===== src/rtl/store_buffer_pkg.sv =====
// Shared types and sizes for the posted-write store buffer.
// Entry record, pointer/count types and a word-address compare helper.
package store_buf_pkg;

  localparam int DEPTH = 4;
  localparam int AW    = 32;
  localparam int DW    = 32;
  localparam int PW    = $clog2(DEPTH);
  localparam int CW    = PW + 1;

  typedef logic [PW-1:0] ptr_t;
  typedef logic [CW-1:0] cnt_t;

  typedef struct packed {
    logic [AW-1:0] adr;
    logic [DW-1:0] data;
    logic          sb;
  } sbuf_entry_t;

  // Loads and stores alias when they touch the same 32-bit word.
  function automatic logic word_eq(
    input logic [AW-1:0] a,
    input logic [AW-1:0] b
  );
    return a[AW-1:2] == b[AW-1:2];
  endfunction

endpackage


===== src/rtl/store_buffer_if.sv =====
// Core-side and dmem-side signals of the store buffer.
// slave: the buffer itself; master: core + dmem environment.
interface store_buffer_if;
  import store_buf_pkg::*;

  logic          cpu_memwrite;
  logic          cpu_sb;
  logic          cpu_memread;
  logic [AW-1:0] cpu_adr;
  logic [DW-1:0] cpu_wdata;
  logic [DW-1:0] cpu_rdata;
  logic          cpu_stall;
  logic          mem_we;
  logic          mem_sb;
  logic [AW-1:0] mem_adr;
  logic [DW-1:0] mem_wdata;
  logic [AW-1:0] mem_raddr;
  logic [DW-1:0] mem_rdata;
  logic          mem_ready;

  modport slave (
    input  cpu_memwrite, cpu_sb, cpu_memread,
    input  cpu_adr, cpu_wdata,
    input  mem_rdata, mem_ready,
    output cpu_rdata, cpu_stall,
    output mem_we, mem_sb, mem_adr,
    output mem_wdata, mem_raddr
  );

  modport master (
    output cpu_memwrite, cpu_sb, cpu_memread,
    output cpu_adr, cpu_wdata,
    output mem_rdata, mem_ready,
    input  cpu_rdata, cpu_stall,
    input  mem_we, mem_sb, mem_adr,
    input  mem_wdata, mem_raddr
  );

endinterface


===== src/rtl/store_buffer_match.sv =====
// sbuf_match: word-address compare of a load against all valid entries.
// Ports: ent/vld/wr_ptr (buffer state), adr (load) -> hit, hit_idx, hit_sb.
module sbuf_match
  import store_buf_pkg::*;
(
  input  sbuf_entry_t [DEPTH-1:0] ent,
  input  logic [DEPTH-1:0]        vld,
  input  ptr_t                    wr_ptr,
  input  logic [AW-1:0]           adr,
  output logic                    hit,
  output ptr_t                    hit_idx,
  output logic                    hit_sb
);

  ptr_t idx;

  // Walk oldest to youngest so the last match (youngest) wins.
  always_comb begin
    hit     = 1'b0;
    hit_idx = '0;
    hit_sb  = 1'b0;
    idx     = '0;
    for (int k = DEPTH; k >= 1; k--) begin
      idx = wr_ptr - ptr_t'(k);
      if (vld[idx] && word_eq(ent[idx].adr, adr)) begin
        hit     = 1'b1;
        hit_idx = idx;
        hit_sb  = ent[idx].sb;
      end
    end
  end

endmodule


===== src/rtl/store_buffer.sv =====
// store_buffer: posted-write FIFO between core and dmem with load check.
// Ports: clk, reset (async, active-low), bus (store_buffer_if.slave), count.
// Build option: STORE_BUF_FWD_EN forwards youngest word-store data to loads.
module store_buffer
  import store_buf_pkg::*;
(
  input  logic                 clk,
  input  logic                 reset,
  store_buffer_if.slave        bus,
  output cnt_t                 count
);

  sbuf_entry_t [DEPTH-1:0] ent_q;
  logic [DEPTH-1:0]        vld_q;
  ptr_t                    rd_ptr;
  ptr_t                    wr_ptr;
  cnt_t                    cnt_q;

  logic        empty;
  logic        full;
  logic        deq;
  logic        enq;
  logic        is_load;
  logic        hit;
  ptr_t        hit_idx;
  logic        hit_sb;
  logic        load_hazard;
  sbuf_entry_t head;

  sbuf_match u_match (
    .ent     (ent_q),
    .vld     (vld_q),
    .wr_ptr  (wr_ptr),
    .adr     (bus.cpu_adr),
    .hit     (hit),
    .hit_idx (hit_idx),
    .hit_sb  (hit_sb)
  );

  assign empty   = (cnt_q == '0);
  assign full    = (cnt_q == cnt_t'(DEPTH));
  assign head    = ent_q[rd_ptr];
  assign deq     = ~empty & bus.mem_ready;
  // A store wins over a simultaneous load.
  assign is_load = bus.cpu_memread & ~bus.cpu_memwrite;

`ifdef STORE_BUF_FWD_EN
  assign load_hazard = is_load & hit & hit_sb;
  assign bus.cpu_rdata =
    (is_load & hit & ~hit_sb) ? ent_q[hit_idx].data
                              : bus.mem_rdata;
`else
  assign load_hazard = is_load & hit;
  assign bus.cpu_rdata = bus.mem_rdata;
`endif

  // A full buffer still accepts a store when the head leaves this cycle.
  assign bus.cpu_stall =
    (bus.cpu_memwrite & full & ~deq) | load_hazard;
  assign enq = bus.cpu_memwrite & ~bus.cpu_stall;

  assign bus.mem_we    = ~empty;
  assign bus.mem_sb    = head.sb;
  assign bus.mem_adr   = head.adr;
  assign bus.mem_wdata = head.data;
  assign bus.mem_raddr = bus.cpu_adr;
  assign count         = cnt_q;

  always_ff @(posedge clk or negedge reset) begin
    if (!reset) begin
      ent_q  <= '0;
      vld_q  <= '0;
      rd_ptr <= '0;
      wr_ptr <= '0;
      cnt_q  <= '0;
    end else begin
      // Clear before set: on a full enq+deq both hit the same slot.
      if (deq) begin
        vld_q[rd_ptr] <= 1'b0;
        rd_ptr        <= rd_ptr + 1'b1;
      end
      if (enq) begin
        ent_q[wr_ptr] <= '{adr:  bus.cpu_adr,
                           data: bus.cpu_wdata,
                           sb:   bus.cpu_sb};
        vld_q[wr_ptr] <= 1'b1;
        wr_ptr        <= wr_ptr + 1'b1;
      end
      unique case ({enq, deq})
        2'b10:   cnt_q <= cnt_q + 1'b1;
        2'b01:   cnt_q <= cnt_q - 1'b1;
        default: cnt_q <= cnt_q;
      endcase
    end
  end

endmodule


===== src/flat_wrapper.sv =====
// flat-port wrapper written by rule: the top's interface ports become plain ports
module store_buffer_flat import store_buf_pkg::*;
  (clk, reset, count, bus_cpu_memwrite, bus_cpu_sb, bus_cpu_memread, bus_cpu_adr, bus_cpu_wdata, bus_mem_rdata, bus_mem_ready, bus_cpu_rdata, bus_cpu_stall, bus_mem_we, bus_mem_sb, bus_mem_adr, bus_mem_wdata, bus_mem_raddr);
  store_buffer_if bus_i ();
  input  logic clk;
  input  logic reset;
  output cnt_t count;
  input wire logic [$bits(bus_i.cpu_memwrite)-1:0] bus_cpu_memwrite;
  input wire logic [$bits(bus_i.cpu_sb)-1:0] bus_cpu_sb;
  input wire logic [$bits(bus_i.cpu_memread)-1:0] bus_cpu_memread;
  input wire logic [$bits(bus_i.cpu_adr)-1:0] bus_cpu_adr;
  input wire logic [$bits(bus_i.cpu_wdata)-1:0] bus_cpu_wdata;
  input wire logic [$bits(bus_i.mem_rdata)-1:0] bus_mem_rdata;
  input wire logic [$bits(bus_i.mem_ready)-1:0] bus_mem_ready;
  output wire logic [$bits(bus_i.cpu_rdata)-1:0] bus_cpu_rdata;
  output wire logic [$bits(bus_i.cpu_stall)-1:0] bus_cpu_stall;
  output wire logic [$bits(bus_i.mem_we)-1:0] bus_mem_we;
  output wire logic [$bits(bus_i.mem_sb)-1:0] bus_mem_sb;
  output wire logic [$bits(bus_i.mem_adr)-1:0] bus_mem_adr;
  output wire logic [$bits(bus_i.mem_wdata)-1:0] bus_mem_wdata;
  output wire logic [$bits(bus_i.mem_raddr)-1:0] bus_mem_raddr;
  assign bus_i.cpu_memwrite = bus_cpu_memwrite;
  assign bus_i.cpu_sb = bus_cpu_sb;
  assign bus_i.cpu_memread = bus_cpu_memread;
  assign bus_i.cpu_adr = bus_cpu_adr;
  assign bus_i.cpu_wdata = bus_cpu_wdata;
  assign bus_i.mem_rdata = bus_mem_rdata;
  assign bus_i.mem_ready = bus_mem_ready;
  assign bus_cpu_rdata = bus_i.cpu_rdata;
  assign bus_cpu_stall = bus_i.cpu_stall;
  assign bus_mem_we = bus_i.mem_we;
  assign bus_mem_sb = bus_i.mem_sb;
  assign bus_mem_adr = bus_i.mem_adr;
  assign bus_mem_wdata = bus_i.mem_wdata;
  assign bus_mem_raddr = bus_i.mem_raddr;
  store_buffer u_core (.clk(clk), .reset(reset), .bus(bus_i), .count(count));
endmodule

===== config.mk =====
export PLATFORM = asap7
export DESIGN_NAME = store_buffer_flat
export DESIGN_NICKNAME = d
export VERILOG_FILES = /design/src/rtl/store_buffer_pkg.sv /design/src/rtl/store_buffer_if.sv /design/src/rtl/store_buffer_match.sv /design/src/rtl/store_buffer.sv /design/src/flat_wrapper.sv
export SDC_FILE = /design/constraint.sdc
export NUM_CORES = 1
export LEC_CHECK = 0
export BUFFER_PORTS_ARGS = -buffer_cell BUFx3_ASAP7_75t_R
export CORE_ASPECT_RATIO = 1.5
export CORE_UTILIZATION = 55
export CORNER = BC
export DETAILED_ROUTE_END_ITERATION = 10
export GPL_TIMING_DRIVEN = 0
export PLACE_DENSITY = 0.77
export SETUP_SLACK_MARGIN = 15.0
export SLEW_MARGIN = 10
export SYNTH_ARGS = -nofsm -noshare
export SYNTH_HDL_FRONTEND = slang
export SYNTH_SLANG_ARGS = --single-unit

===== constraint.sdc =====
# times in ps, capacitances in fF
create_clock -name clk -period 790 [get_ports clk]
set_input_delay 197.5 -clock clk [delete_from_list [all_inputs] [get_ports clk]]
set_output_delay 197.5 -clock clk [all_outputs]
set_load 1 [all_outputs]

===== asap7_excerpts/config.mk =====
# Some lines of asap7/config.mk
# The design's config.mk overrides what is set with ?=.
export DONT_USE_CELLS          = *x1p*_ASAP7* *xp*_ASAP7*
export DONT_USE_CELLS          += SDF* ICG*
export IO_PLACER_H             ?= M4
export IO_PLACER_V             ?= M5
export MIN_ROUTING_LAYER       ?= M2
export MIN_CLK_ROUTING_LAYER   ?= M4
export MAX_ROUTING_LAYER       ?= M7

===== asap7_excerpts/tech.lef =====
# Some lines of asap7/lef/asap7_tech_1x_201209.lef
LAYER M2
  TYPE ROUTING ;
  DIRECTION HORIZONTAL ;
  WIDTH 0.018 ;
  PITCH 0.045 0.036 ;
END M2
LAYER M3
  TYPE ROUTING ;
  DIRECTION VERTICAL ;
  PITCH 0.036 ;
  WIDTH 0.018 ;
END M3
LAYER M4
  TYPE ROUTING ;
  DIRECTION HORIZONTAL ;
  PITCH 0.048 ;
  WIDTH 0.024 ;
END M4
LAYER M5
  TYPE ROUTING ;
  DIRECTION VERTICAL ;
  PITCH 0.048 ;
  WIDTH 0.024 ;
END M5
LAYER M6
  TYPE ROUTING ;
  DIRECTION HORIZONTAL ;
  PITCH 0.064 ;
  WIDTH 0.032 ;
END M6
LAYER M7
  TYPE ROUTING ;
  DIRECTION VERTICAL ;
  PITCH 0.064 ;
  WIDTH 0.032 ;
  TYPE ROUTING ;
  DIRECTION VERTICAL ;
END M7
# Some lines of asap7/lef/asap7sc7p5t_28_R_1x_220121a.lef
SITE asap7sc7p5t
  CLASS CORE ;
  SIZE 0.054 BY 0.270 ;
END asap7sc7p5t

===== asap7_excerpts/setRC.tcl =====
# Some lines of asap7/setRC.tcl
# Resistance in kohm and capacitance in fF, per um of wire. Final timing uses extracted values instead.
set_layer_rc -layer M2 -resistance 4.62311E-02 -capacitance 1.84542E-01
set_layer_rc -layer M3 -resistance 3.63251E-02 -capacitance 1.53955E-01
set_layer_rc -layer M4 -resistance 2.03083E-02 -capacitance 1.89434E-01
set_layer_rc -layer M5 -resistance 1.93005E-02 -capacitance 1.71593E-01
set_layer_rc -layer M6 -resistance 1.18619E-02 -capacitance 1.76146E-01
set_layer_rc -layer M7 -resistance 1.25311E-02 -capacitance 1.47030E-01
set_wire_rc -signal -resistance 3.23151E-02 -capacitance 1.73323E-01
set_wire_rc -clock -resistance 5.13971E-02 -capacitance 1.44549E-01

===== asap7_excerpts/cells.lib =====
/* Excerpt of the cell library that the flow read, with its values unchanged. Cells: for some kinds
   of gate, the type with the most total area after synthesis of the first run. Some cells of the
   worst setup path after layout of the first run are included. Delay tables are given for some arcs
   of that path. Where several tables fit an arc's edges, the slowest sets its delay; tables that
   set no delay on this path are left out. Further tables are examples, with their first few index
   points only. Units and nominal conditions, the same in each file, are given once. Other cells,
   attributes and tables are omitted. */
/* asap7/lib/NLDM/asap7sc7p5t_AO_RVT_FF_nldm_211120.lib.gz */
library (asap7sc7p5t_AO_RVT_FF_nldm_211120) {
  delay_model : table_lookup;
  capacitive_load_unit (1,ff);
  leakage_power_unit : "1pW";
  time_unit : "1ps";
  voltage_unit : "1V";
  nom_temperature : 0;
  nom_voltage : 0.77;
  operating_conditions (PVT_0P77V_0C) {
    process : 1;
    temperature : 0;
    voltage : 0.77;
  }
  lu_table_template (delay_template_7x7_x1) {
    variable_1 : input_net_transition;
    variable_2 : total_output_net_capacitance;
  }
  power_lut_template (power_template_7x7_x1) {
    variable_1 : input_transition_time;
    variable_2 : total_output_net_capacitance;
  }
  cell (AO21x1_ASAP7_75t_R) {
    area : 0.08748;
    leakage_power () {
      value : 82.0151;
    }
    pin (Y) {
      direction : output;
      function : "(A1 * A2) + (B)";
      max_capacitance : 46.08;
      internal_power () {
        related_pin : "B";
        when : "(!A1 * !A2)";
        rise_power (power_template_7x7_x1) {
          index_1 ("5, 10, 20");
          index_2 ("0.72, 1.44, 2.88");
          values ( \
            "0.124563, 0.130423, 0.135505", \
            "0.118582, 0.123404, 0.128664", \
            "0.11508, 0.119451, 0.125006" \
          );
        }
      }
    }
    pin (A1) {
      direction : input;
      capacitance : 0.620008;
      rise_capacitance : 0.620008;
      fall_capacitance : 0.611597;
    }
    pin (A2) {
      direction : input;
      capacitance : 0.634173;
      rise_capacitance : 0.634173;
      fall_capacitance : 0.634001;
    }
    pin (B) {
      direction : input;
      capacitance : 0.634463;
      rise_capacitance : 0.626818;
      fall_capacitance : 0.634463;
    }
  }
  cell (AO22x1_ASAP7_75t_R) {
    area : 0.13122;
    pin (Y) {
      direction : output;
      function : "(A1 * A2) + (B1 * B2)";
      max_capacitance : 46.08;
      timing () {
        related_pin : "A2";
        timing_sense : positive_unate;
        timing_type : combinational;
        when : "(A1 * !B1 * B2)";
        cell_fall (delay_template_7x7_x1) {
          index_1 ("5, 10, 20, 40, 80, 160, 320");
          index_2 ("0.72, 1.44, 2.88, 5.76, 11.52, 23.04, 46.08");
          values ( \
            "17.6512, 19.9979, 23.9827, 31.091, 44.5979, 71.2722, 124.509", \
            "18.7725, 21.125, 25.1404, 32.2412, 45.754, 72.4152, 125.654", \
            "20.9848, 23.3318, 27.3328, 34.4165, 47.9247, 74.6034, 127.841", \
            "24.4857, 26.9134, 30.9738, 38.2052, 51.7464, 78.431, 131.668", \
            "29.7038, 32.2627, 36.4479, 43.7889, 57.4279, 84.1826, 137.415", \
            "37.4177, 40.1769, 44.6182, 52.0974, 65.7943, 92.5929, 146.011", \
            "48.7248, 51.8649, 56.7435, 64.6415, 78.5502, 105.416, 158.847" \
          );
        }
      }
    }
    pin (A1) {
      direction : input;
      capacitance : 0.415121;
      rise_capacitance : 0.415121;
      fall_capacitance : 0.414887;
    }
    pin (A2) {
      direction : input;
      capacitance : 0.451093;
      rise_capacitance : 0.445555;
      fall_capacitance : 0.451093;
    }
    pin (B1) {
      direction : input;
      capacitance : 0.439486;
      rise_capacitance : 0.439486;
      fall_capacitance : 0.434294;
    }
    pin (B2) {
      direction : input;
      capacitance : 0.466129;
      rise_capacitance : 0.466129;
      fall_capacitance : 0.465552;
    }
  }
}
/* asap7/lib/NLDM/asap7sc7p5t_SIMPLE_RVT_FF_nldm_211120.lib.gz */
library (asap7sc7p5t_SIMPLE_RVT_FF_nldm_250407) {
  lu_table_template (delay_template_7x7) {
    variable_1 : input_net_transition;
    variable_2 : total_output_net_capacitance;
  }
  cell (AND2x2_ASAP7_75t_R) {
    area : 0.08748;
    cell_leakage_power : 91.3895;
    leakage_power () {
      value : 91.3895;
    }
    pin (Y) {
      direction : output;
      function : "(A * B)";
      max_capacitance : 92.16;
    }
    pin (A) {
      direction : input;
      capacitance : 0.565527;
      rise_capacitance : 0.565527;
      fall_capacitance : 0.554236;
    }
    pin (B) {
      direction : input;
      capacitance : 0.577011;
      rise_capacitance : 0.576139;
      fall_capacitance : 0.577011;
    }
  }
  cell (OR4x1_ASAP7_75t_R) {
    area : 0.10206;
    pin (Y) {
      direction : output;
      function : "(A) + (B) + (C) + (D)";
      max_capacitance : 46.08;
      timing () {
        related_pin : "A";
        timing_sense : positive_unate;
        timing_type : combinational;
        cell_fall (delay_template_7x7) {
          index_1 ("5, 10, 20, 40, 80, 160, 320");
          index_2 ("0.72, 1.44, 2.88, 5.76, 11.52, 23.04, 46.08");
          values ( \
            "21.6998, 24.5747, 29.284, 37.2037, 51.3206, 78.2612, 131.569", \
            "22.7491, 25.6279, 30.3266, 38.2458, 52.3677, 79.3021, 132.608", \
            "25.4538, 28.3186, 33.0125, 40.9382, 55.0602, 81.9959, 135.314", \
            "30.3312, 33.297, 38.0753, 46.0905, 60.2347, 87.1943, 140.498", \
            "37.6556, 40.5978, 45.3613, 53.4889, 67.9403, 95.1434, 148.431", \
            "48.9856, 52.0806, 56.9736, 65.1252, 79.5009, 106.748, 160.398", \
            "67.2928, 70.6477, 75.931, 84.2752, 98.6505, 125.812, 179.486" \
          );
        }
      }
    }
    pin (A) {
      direction : input;
      capacitance : 0.65693;
      rise_capacitance : 0.65693;
      fall_capacitance : 0.65538;
    }
    pin (B) {
      direction : input;
      capacitance : 0.613645;
      rise_capacitance : 0.602144;
      fall_capacitance : 0.613645;
    }
    pin (C) {
      direction : input;
      capacitance : 0.612334;
      rise_capacitance : 0.599666;
      fall_capacitance : 0.612334;
    }
    pin (D) {
      direction : input;
      capacitance : 0.630443;
      rise_capacitance : 0.61667;
      fall_capacitance : 0.630443;
    }
  }
}
/* asap7/lib/NLDM/asap7sc7p5t_SEQ_RVT_FF_nldm_220123.lib */
library (asap7sc7p5t_SEQ_RVT_FF_nldm_220123) {
  power_lut_template (passive_power_template_7x1) {
    variable_1 : input_transition_time;
  }
  cell (DFFASRHQNx1_ASAP7_75t_R) {
    area : 0.37908;
    leakage_power () {
      value : 190.671;
    }
    pin (QN) {
      direction : output;
      function : "IQN";
      max_capacitance : 46.08;
    }
    pin (CLK) {
      direction : input;
      capacitance : 0.503152;
      rise_capacitance : 0.503152;
      fall_capacitance : 0.502958;
      internal_power () {
        when : "(!D * !RESETN * !SETN * !QN)";
        rise_power (passive_power_template_7x1) {
          index_1 ("5, 10");
          values ( \
            "0.3345, 0.32966" \
          );
        }
      }
    }
    pin (D) {
      direction : input;
      capacitance : 0.623429;
      rise_capacitance : 0.623429;
      fall_capacitance : 0.620511;
    }
    pin (RESETN) {
      direction : input;
      capacitance : 0.802909;
      rise_capacitance : 0.802909;
      fall_capacitance : 0.800303;
    }
    pin (SETN) {
      direction : input;
      capacitance : 1.16446;
      rise_capacitance : 1.16211;
      fall_capacitance : 1.16446;
    }
    ff (IQN,IQNN) {
      clear : "!SETN";
      clocked_on : "CLK";
      next_state : "!D";
      preset : "!RESETN";
    }
  }
}

# Use of the excerpt's cells after synthesis of the first run
# synth_cell_usage
lib_cell	n	total_area_um2
DFFASRHQNx1	271	102.731
AO21x1	505	44.177
AND2x2	269	23.532
OR4x1	21	2.143
AO22x1	13	1.706
types not in the excerpt (29)	1262	115.328
all cells	2341	289.617

# Cell delays on the worst setup path of the routed design of the first run
# Loads are pin plus wire capacitance. Wire resistance can move a delay away from a plain table lookup.
# layout_launch
path_type	input port to output port
input_arrival_ps	197.5
# layout_path_arcs
lib_cell	pins	edges	wire_delay_in_ps	input_slew_ps	fanout	output_load_fF	cell_delay_ps
BUFx3	A -> Y	fall -> fall	0.1	0.2	4	3.30	12.4
BUFx2	A -> Y	fall -> fall	0.7	9.5	10	11.80	26.4
AND2x2	B -> Y	fall -> fall	2.0	35.7	2	1.17	22.1
AO22x1	A2 -> Y	fall -> fall	0.1	7.5	1	0.80	18.4
OR5x1	E -> Y	fall -> fall	0.1	8.7	1	2.06	37.4
OR4x1	A -> Y	fall -> fall	0.3	19.1	1	0.92	26.0
OR5x1	D -> Y	fall -> fall	0.1	10.9	1	1.19	34.1
OR5x1	A -> Y	fall -> fall	0.2	13.9	1	0.99	28.0
AND4x1	A -> Y	fall -> fall	0.1	12.7	1	4.03	20.3
OAI21x1	A2 -> Y	fall -> rise	1.1	23.8	1	0.80	11.4
BUFx3	A -> Y	rise -> rise	0.1	13.2	1	1.21	13.7
# layout_capture
arrival_time_ps	452.7
t_required_ps	592.5
slack_ps	139.8

==> metrics.yaml, run 1 <==
place:
  io_buffers: 193
  place.gp.congestion: 0.826
  dp.final_hpwl_um: 7660
  dp_cells: 3013
  pre_cts_ws_ps: 148
routing:
  routed-wl-m3_um: 4890
  m4_wirelength_um: 1530
  avgRoutedWirePerCell_um: 3.29
  initialDrtViolationCount: 820
  viasPerCell: 8.35
  wirelength_m2_um: 2520
  firstDrtPassIters: 4
  drc_viols: 0
  routed-via-count: 25400
  ant_nets: 0
  routed_wirelength_um: 9980
yosys:
  synthFlopType: "DFFASRHQNx1_ASAP7_75t_R"
  yosysTopAreaCell: "DFFASRHQNx1_ASAP7_75t_R"
  async_flop_share_pct: 100
  synth-warning-count: 1
  mappedNetlistArea_sq_um: 290
  synth_area_per_cell_sq_um: 0.124
  synth-seq-cells: 271
  ys_top_cells_by_area: "DFFASRHQNx1_ASAP7_75t_R, AO21x1_ASAP7_75t_R, AND2x2_ASAP7_75t_R"
  synth_seq_area_share_pct: 35.5
  synth.distinct_cells: 34
  synthCells: 2341
  yosysTopAreaCellShare_pct: 35.5
clock_tree:
  cts_post_setup_buffers_inserted: 0
  cts_tree: "done"
  clock_tree.root_cell: "BUFx8_ASAP7_75t_R"
  cts_hold_repair.buffers: 0
  htree_levels: 1
  cts.reportedPaths.clkPinSlew_ps: 14
  cts_made_buffers: 15
  clock_path_buffers: 3
  post_cts_resize_count: 0
  cts_num_sinks: 271
  worstSkewPairLatency_ps: 68
setup_path:
  worst-path-stages: 11
  worstPathMaxFanout: 10
  critical-path-slowest-cell: "OR5x1_ASAP7_75t_R"
  critPathRequiredTime_ps: 593
  timing.critical_path.max_delay_family: "simple AND/OR/NAND/NOR gates"
  critical_path.startpoint_type: "input pin"
  r2r_start: "u_core.wr_ptr[0]"
  rr_worst_depth: 10
  cp.arrival_ps: 453
  timing.critical_path.slowest_cell_delay_ps: 37
  critPathCapture: "bus_cpu_stall"
  path_common_cell: "OR5x1_ASAP7_75t_R"
  chain_of_cells_forming_the_critical_path: "BUFx3 > BUFx2 > AND2x2 > AO22x1 > OR5x1 > OR4x1 > OR5x1 > OR5x1 > AND4x1 > OAI21x1 > BUFx3"
  worst-setup-path-type: "in2out"
  worstSetupStartpoint: "bus_cpu_adr[23]"
  timing.reg2reg.setup_slack_ps: 420
  crit_end_category: "primary output"
  critPathBufInv: 3
  critical_path.reg2reg.endpoint: "u_core.ent_q[69]"
layout:
  number_of_nets_in_the_final_layout: 2926
  post-route-util_pct: 63.7
  num-fill-cells: 2902
  diodes: 0
  area_growth_syn_to_layout_pct: 14.2
  drive_above_1_share_pct: 35.4
  layout.cells.most_common: "AO21x1_ASAP7_75t_R"
  instances_no_fill: 3037
  final_cell_mix: "AO21x1_ASAP7_75t_R, DFFASRHQNx1_ASAP7_75t_R, TIEHIx1_ASAP7_75t_R, AND2x2_ASAP7_75t_R, BUFx2_ASAP7_75t_R"
run:
  drv.max_cap_violation_count: 0
floorplanning:
  placeableCoreArea_sq_um: 520
  die-area_sq_um: 624
  fp.dieH_um: 30.1
  num_io_pins: 236
  initial_utilization_pct: 55.7
  fp-row-count: 103
  die_width_um: 20.7
timing:
  timing.final.ws_setup_ps: 140
  timing.final.crit_share_pct: 82.3
  fin_tns_setup_ps: 0
  slew_violations: 0
  finalSetupViolCount: 0
  rsz0062_at_grt: "false"
  slew_at_the_pin_with_the_worst_max_slew_slack_ps: 219
  period_needed_ps: 650
  clock_skew_ps: 5.61
  fmax_mhz: 1540
  relSlewSlack_pct: 31.7
  hold_violations: 0
grt:
  globalRouteOverflowTotal: 0
  grt_start_max_net_pins: 95
  grt_usage_pct: 18.7
  grt_pass1_wl_um: 13900
  grt_pass1_vias: 22800
outcome:
  outcome: "finished, final reports clean"
min_path:
  worst_hold_path.num_cells: 1
  hold_path_startpoint: "u_core.vld_q[2]"
  min_path_type: "reg2reg"
pwr:
  power.total_uw: 4670
  power_per_cell_area_nw_per_um2: 14100
  vdd.ir_drop.worst_mv: 4.04
  total_leakage_power_uw: 0.177
report_power, final:
part,switching (uW),leakage [uW],total [uW],internal (uW)
Clock,187,0.00532,369,182
Sequential,239,0.0310,1110,870
Combinational,1630,0.141,3190,1570
Yosys cell counts, types with 17 or more instances:
master	number
OAI22x1_ASAP7_75t_R	17
BUFx2_ASAP7_75t_R	239
AND2x2_ASAP7_75t_R	269
OA21x2_ASAP7_75t_R	55
OR4x1_ASAP7_75t_R	21
NOR2x1_ASAP7_75t_R	211
NAND2x1_ASAP7_75t_R	165
OR3x1_ASAP7_75t_R	30
AOI21x1_ASAP7_75t_R	24
AO221x1_ASAP7_75t_R	20
OAI21x1_ASAP7_75t_R	17
INVx1_ASAP7_75t_R	188
AO32x1_ASAP7_75t_R	17
AND3x1_ASAP7_75t_R	26
DFFASRHQNx1_ASAP7_75t_R	271
XNOR2x2_ASAP7_75t_R	72
OA211x2_ASAP7_75t_R	94
AO21x1_ASAP7_75t_R	505
layout make-up:
type                            instances  area (sq um)  share of cell area, %
Clock buffer                           19          5.03                   1.52
Buffer                                252          18.7                   5.66
Timing Repair Buffer                  196          17.9                   5.41
Tie cell                              271          11.9                   3.58
Tap cell                              206          6.01                   1.82
Sequential cell                       271           103                   31.1
Multi-Input combinational cell       1628           160                   48.3
Clock inverter                          5         0.481                  0.145
Inverter                              189          8.28                   2.50
state kept, by name, indices dropped and copies added (netlist names):
signal         flops
u_core.ent_q     260
u_core.vld_q       4
u_core.count       3
u_core.rd_ptr      2
u_core.wr_ptr      2
stage by stage:
| stage | area [sq um] | hold slack (ps) |
|---|---|---|
| floorplan | 301 | 37.9 |
| global route | 331 | 43.8 |
| CTS | 331 | 41.8 |
| global placement | 324 | 41.3 |
| detailed placement | 325 | 41.7 |
| finish | 331 | 43.1 |
per-layer routing:
metal | global-route usage (%) | share of wire (%) | up-vias
M7 | 0.949 | 0.62 | -
M6 | 0.209 | 0.20 | 19
M5 | 10.6 | 9.6 | 35
M4 | 6.52 | 15 | 602
M3 | 40.0 | 49 | 2822
M2 | 33.7 | 25 | 13400
M1 | - | - | 8453
worst min path at each step:
stage                            to  slack, ps
floorplan           u_core.vld_q[0]         38
global placement    u_core.vld_q[2]         41
detailed placement  u_core.vld_q[2]         42
CTS                 u_core.vld_q[2]         42
global route        u_core.vld_q[2]         44
finish              u_core.vld_q[2]         43
logic make-up (layout without fill, tap and decap cells):
| family | after synthesis | after routing | synth area share (%) |
|---|---|---|---|
| simple gates | 759 | 759 | 23.3 |
| xor+xnor | 84 | 84 | 4.65 |
| buf+inv | 441 | 661 | 9.33 |
| other cells | 1 | 271 | 0.0151 |
| flops | 271 | 271 | 35.5 |
| compound gates | 785 | 785 | 27.2 |
Power figures use the tool's default switching activity.
==> run 2: changes to the inputs <==
Settings changed: PLACE_DENSITY 0.77 to 0.8.
Clock period 790 ps to 530 ps, I/O delays scaled along.
==> metrics.yaml, run 2 (synthesis gave the netlist of run 1 again) <==
setup_path:
  cp.arrival_ps: 385  # -68 ps
  chain_of_cells_forming_the_critical_path: "BUFx3 > BUFx6f > BUFx6f > NAND2x1 > OA211x2 > OA21x2 > OR5x1 > OR4x1 > OR5x1 > OR4x1 > AND4x2 > OAI21x1 > BUFx3"
  rr_worst_depth: 9  # -1
  worstPathMaxFanout: 5  # -5
  critical_path.startpoint_type: "flip-flop"
  crit_end_category: "primary output"
  timing.critical_path.slowest_cell_delay_ps: 43  # +6 ps
  critical-path-slowest-cell: "DFFASRHQNx1_ASAP7_75t_R"
  worst-setup-path-type: "reg2out"
  critPathRequiredTime_ps: 398  # -195 ps
layout:
  layout.cell_area.non_filler_sq_um: 336  # +1.6%
  largest_reg_flops: 260  # unchanged
  drive_above_1_share_pct: 36.5  # +1.1 points
  area_growth_syn_to_layout_pct: 16.1
  diodes: 0  # unchanged
  max_flop_register: "u_core.ent_q"
  final_cell_mix: "AO21x1_ASAP7_75t_R, DFFASRHQNx1_ASAP7_75t_R, TIEHIx1_ASAP7_75t_R, AND2x2_ASAP7_75t_R, BUFx3_ASAP7_75t_R"
  layout.cells.most_common: "AO21x1_ASAP7_75t_R"
  number_of_nets_in_the_final_layout: 2958  # +1.1%
grt:
  grt_usage_pct: 18.7  # +0.076 points
  grt_pass1_wl_um: 14000  # +0.68%
  grt_pass1_vias: 23200  # +2.0%
  grt_start_max_net_pins: 81  # -15%
  globalRouteOverflowTotal: 0  # unchanged
clock_tree:
  cts_made_buffers: 15  # unchanged
  htree_levels: 1  # unchanged
  worstSkewPairLatency_ps: 67  # about the same
  clock_path_buffers: 3  # unchanged
  cts_tree: "done"
  clock_tree.root_cell: "BUFx8_ASAP7_75t_R"
  cts.reportedPaths.clkPinSlew_ps: 15  # about the same
  cts_num_sinks: 271  # unchanged
place:
  dp.final_hpwl_um: 7650  # -0.12%
  detailed_place.area_sq_um: 325  # unchanged
  io_buffers: 193  # unchanged
  place.gp.congestion: 0.822  # -0.42%
min_path:
  min_path_type: "reg2reg"
  worst_hold_path.num_cells: 1  # unchanged
pwr:
  power_frac_seq_pct: 23.1  # -0.6 points
  power.internal_uw: 4040  # +54%
  clockPowerShare_pct: 7.6  # -0.3 points
  switch_share_pct: 43.5  # -0.48 points
  total_leakage_power_uw: 0.182  # +2.9%
  power.switching_uw: 3100  # +51%
  power_per_cell_area_nw_per_um2: 21200  # +50%
  vdd.ir_drop.worst_mv: 6.97  # +73%
  combPwrFrac_pct: 69.3  # +0.9 points
timing:
  period_needed_ps: 517
  rsz0062_at_grt: "true"
  slew_at_the_pin_with_the_worst_max_slew_slack_ps: 228  # +9.69 ps
  timing.final.crit_share_pct: 97.6
  relSlewSlack_pct: 28.7  # -3.0 points
  slew_violations: 0  # unchanged
  clock_skew_ps: 5.28  # -0.336 ps
  final.hold.worst_slack_ps: 42.9  # -0.113 ps
  hold_violations: 0  # unchanged
  fmax_mhz: 1930
  finalSetupViolCount: 0  # unchanged
  fin_tns_setup_ps: 0  # unchanged
floorplanning:
  fp.dieH_um: 30.1  # unchanged
  die_width_um: 20.7  # unchanged
  placeableCoreArea_sq_um: 520  # unchanged
  fp-row-count: 103  # unchanged
  die-area_sq_um: 624  # unchanged
  num_io_pins: 236  # unchanged
  initial_utilization_pct: 55.7  # unchanged
routing:
  avgRoutedWirePerCell_um: 3.27  # -0.32%
  routed-via-count: 25900  # +2.0%
  ant_nets: 0  # unchanged
  drc_viols: 0  # unchanged
  initialDrtViolationCount: 763  # -7.0%
  viasPerCell: 8.43  # +0.89%
  firstDrtPassIters: 4  # unchanged
  routed_wirelength_um: 10100  # +0.76%
run:
  drv.max_cap_violation_count: 0  # unchanged
outcome:
  outcome: "finished, final reports clean"
[run 2: worst paths after layout]
| path | startpoint | endpoint | slack, ps |
|---|---|---|---|
| worst max-delay path | u_core.wr_ptr[1] | bus_cpu_stall | 13 |
| worst min-delay path | u_core.vld_q[2] | u_core.vld_q[2] | 43 |
| worst max register to register | u_core.wr_ptr[0] | u_core.ent_q[163] | 198 |
| worst min register to register | u_core.vld_q[2] | u_core.vld_q[2] | 43 |
| max in group asynchronous | reset | u_core.ent_q[74] | 300 |
| min in group asynchronous | reset | u_core.ent_q[117] | 63 |
[run 2: timing repair]
action	4_1_cts	5_1_grt
gates resized for setup	56	31
setup buffers	14	13
endpoints found under the setup margin	1	1
hold buffers	0	0
cloned	1	4
pin swaps	10	11
hold endpoints to repair	0	0
[run 2: metrics by stage]
| stage | total power [uW] | instances | setup slack, ps | utilization [%] |
|---|---|---|---|---|
| after global placement | 6260 | 3010 | 20.6 | 62.4 |
| after CTS | 6930 | 3053 | 15.3 | 64.2 |
| final | 7140 | 3070 | 12.6 | 64.7 |
| after detailed placement | 6300 | 3013 | 19.0 | 62.6 |
| after floorplan | 5230 | 2611 | 68.8 | - |
| after global routing | 7240 | 3070 | 11.1 | 64.7 |
[run 2: metal layers]
layer	wire (um)	vias up	track usage (%)
M4	1560	719	5.83
M7	86	-	1.38
M3	4860	2964	39.5
M1	-	8518	-
M5	1050	38	11.7
M6	24	20	0.229
M2	2480	13600	34.2
[run 2: critical path: cells and delay by family (launching register included)]
| kind | cells | cell delay [ps] |
|---|---|---|
| buffers and inverters | 4 | 63 |
| AO/OA/AOI/OAI | 3 | 62 |
| AND/OR/NAND/NOR | 6 | 146 |
| flip-flops | 1 | 43 |
[run 2: power groups by stage]
stage	logic (uW)	registers (uW)	clock network, uW
global route	5010	1670	559
detailed placement	4630	1660	0
finish	4950	1650	540
floorplan	3630	1610	0
global placement	4600	1660	0
CTS	4740	1650	538
[run 2: final cells by class]
type | instances | area [sq um]
tap | 206 | 6.01
fill | 2925 | 183
inverter | 189 | 8.33
clock buffer | 21 | 5.07
multi-input combinational | 1628 | 160
tie | 271 | 11.9
buffer | 252 | 21.0
clock inverter | 4 | 0.350
timing repair buffer | 228 | 20.9
sequential | 271 | 103
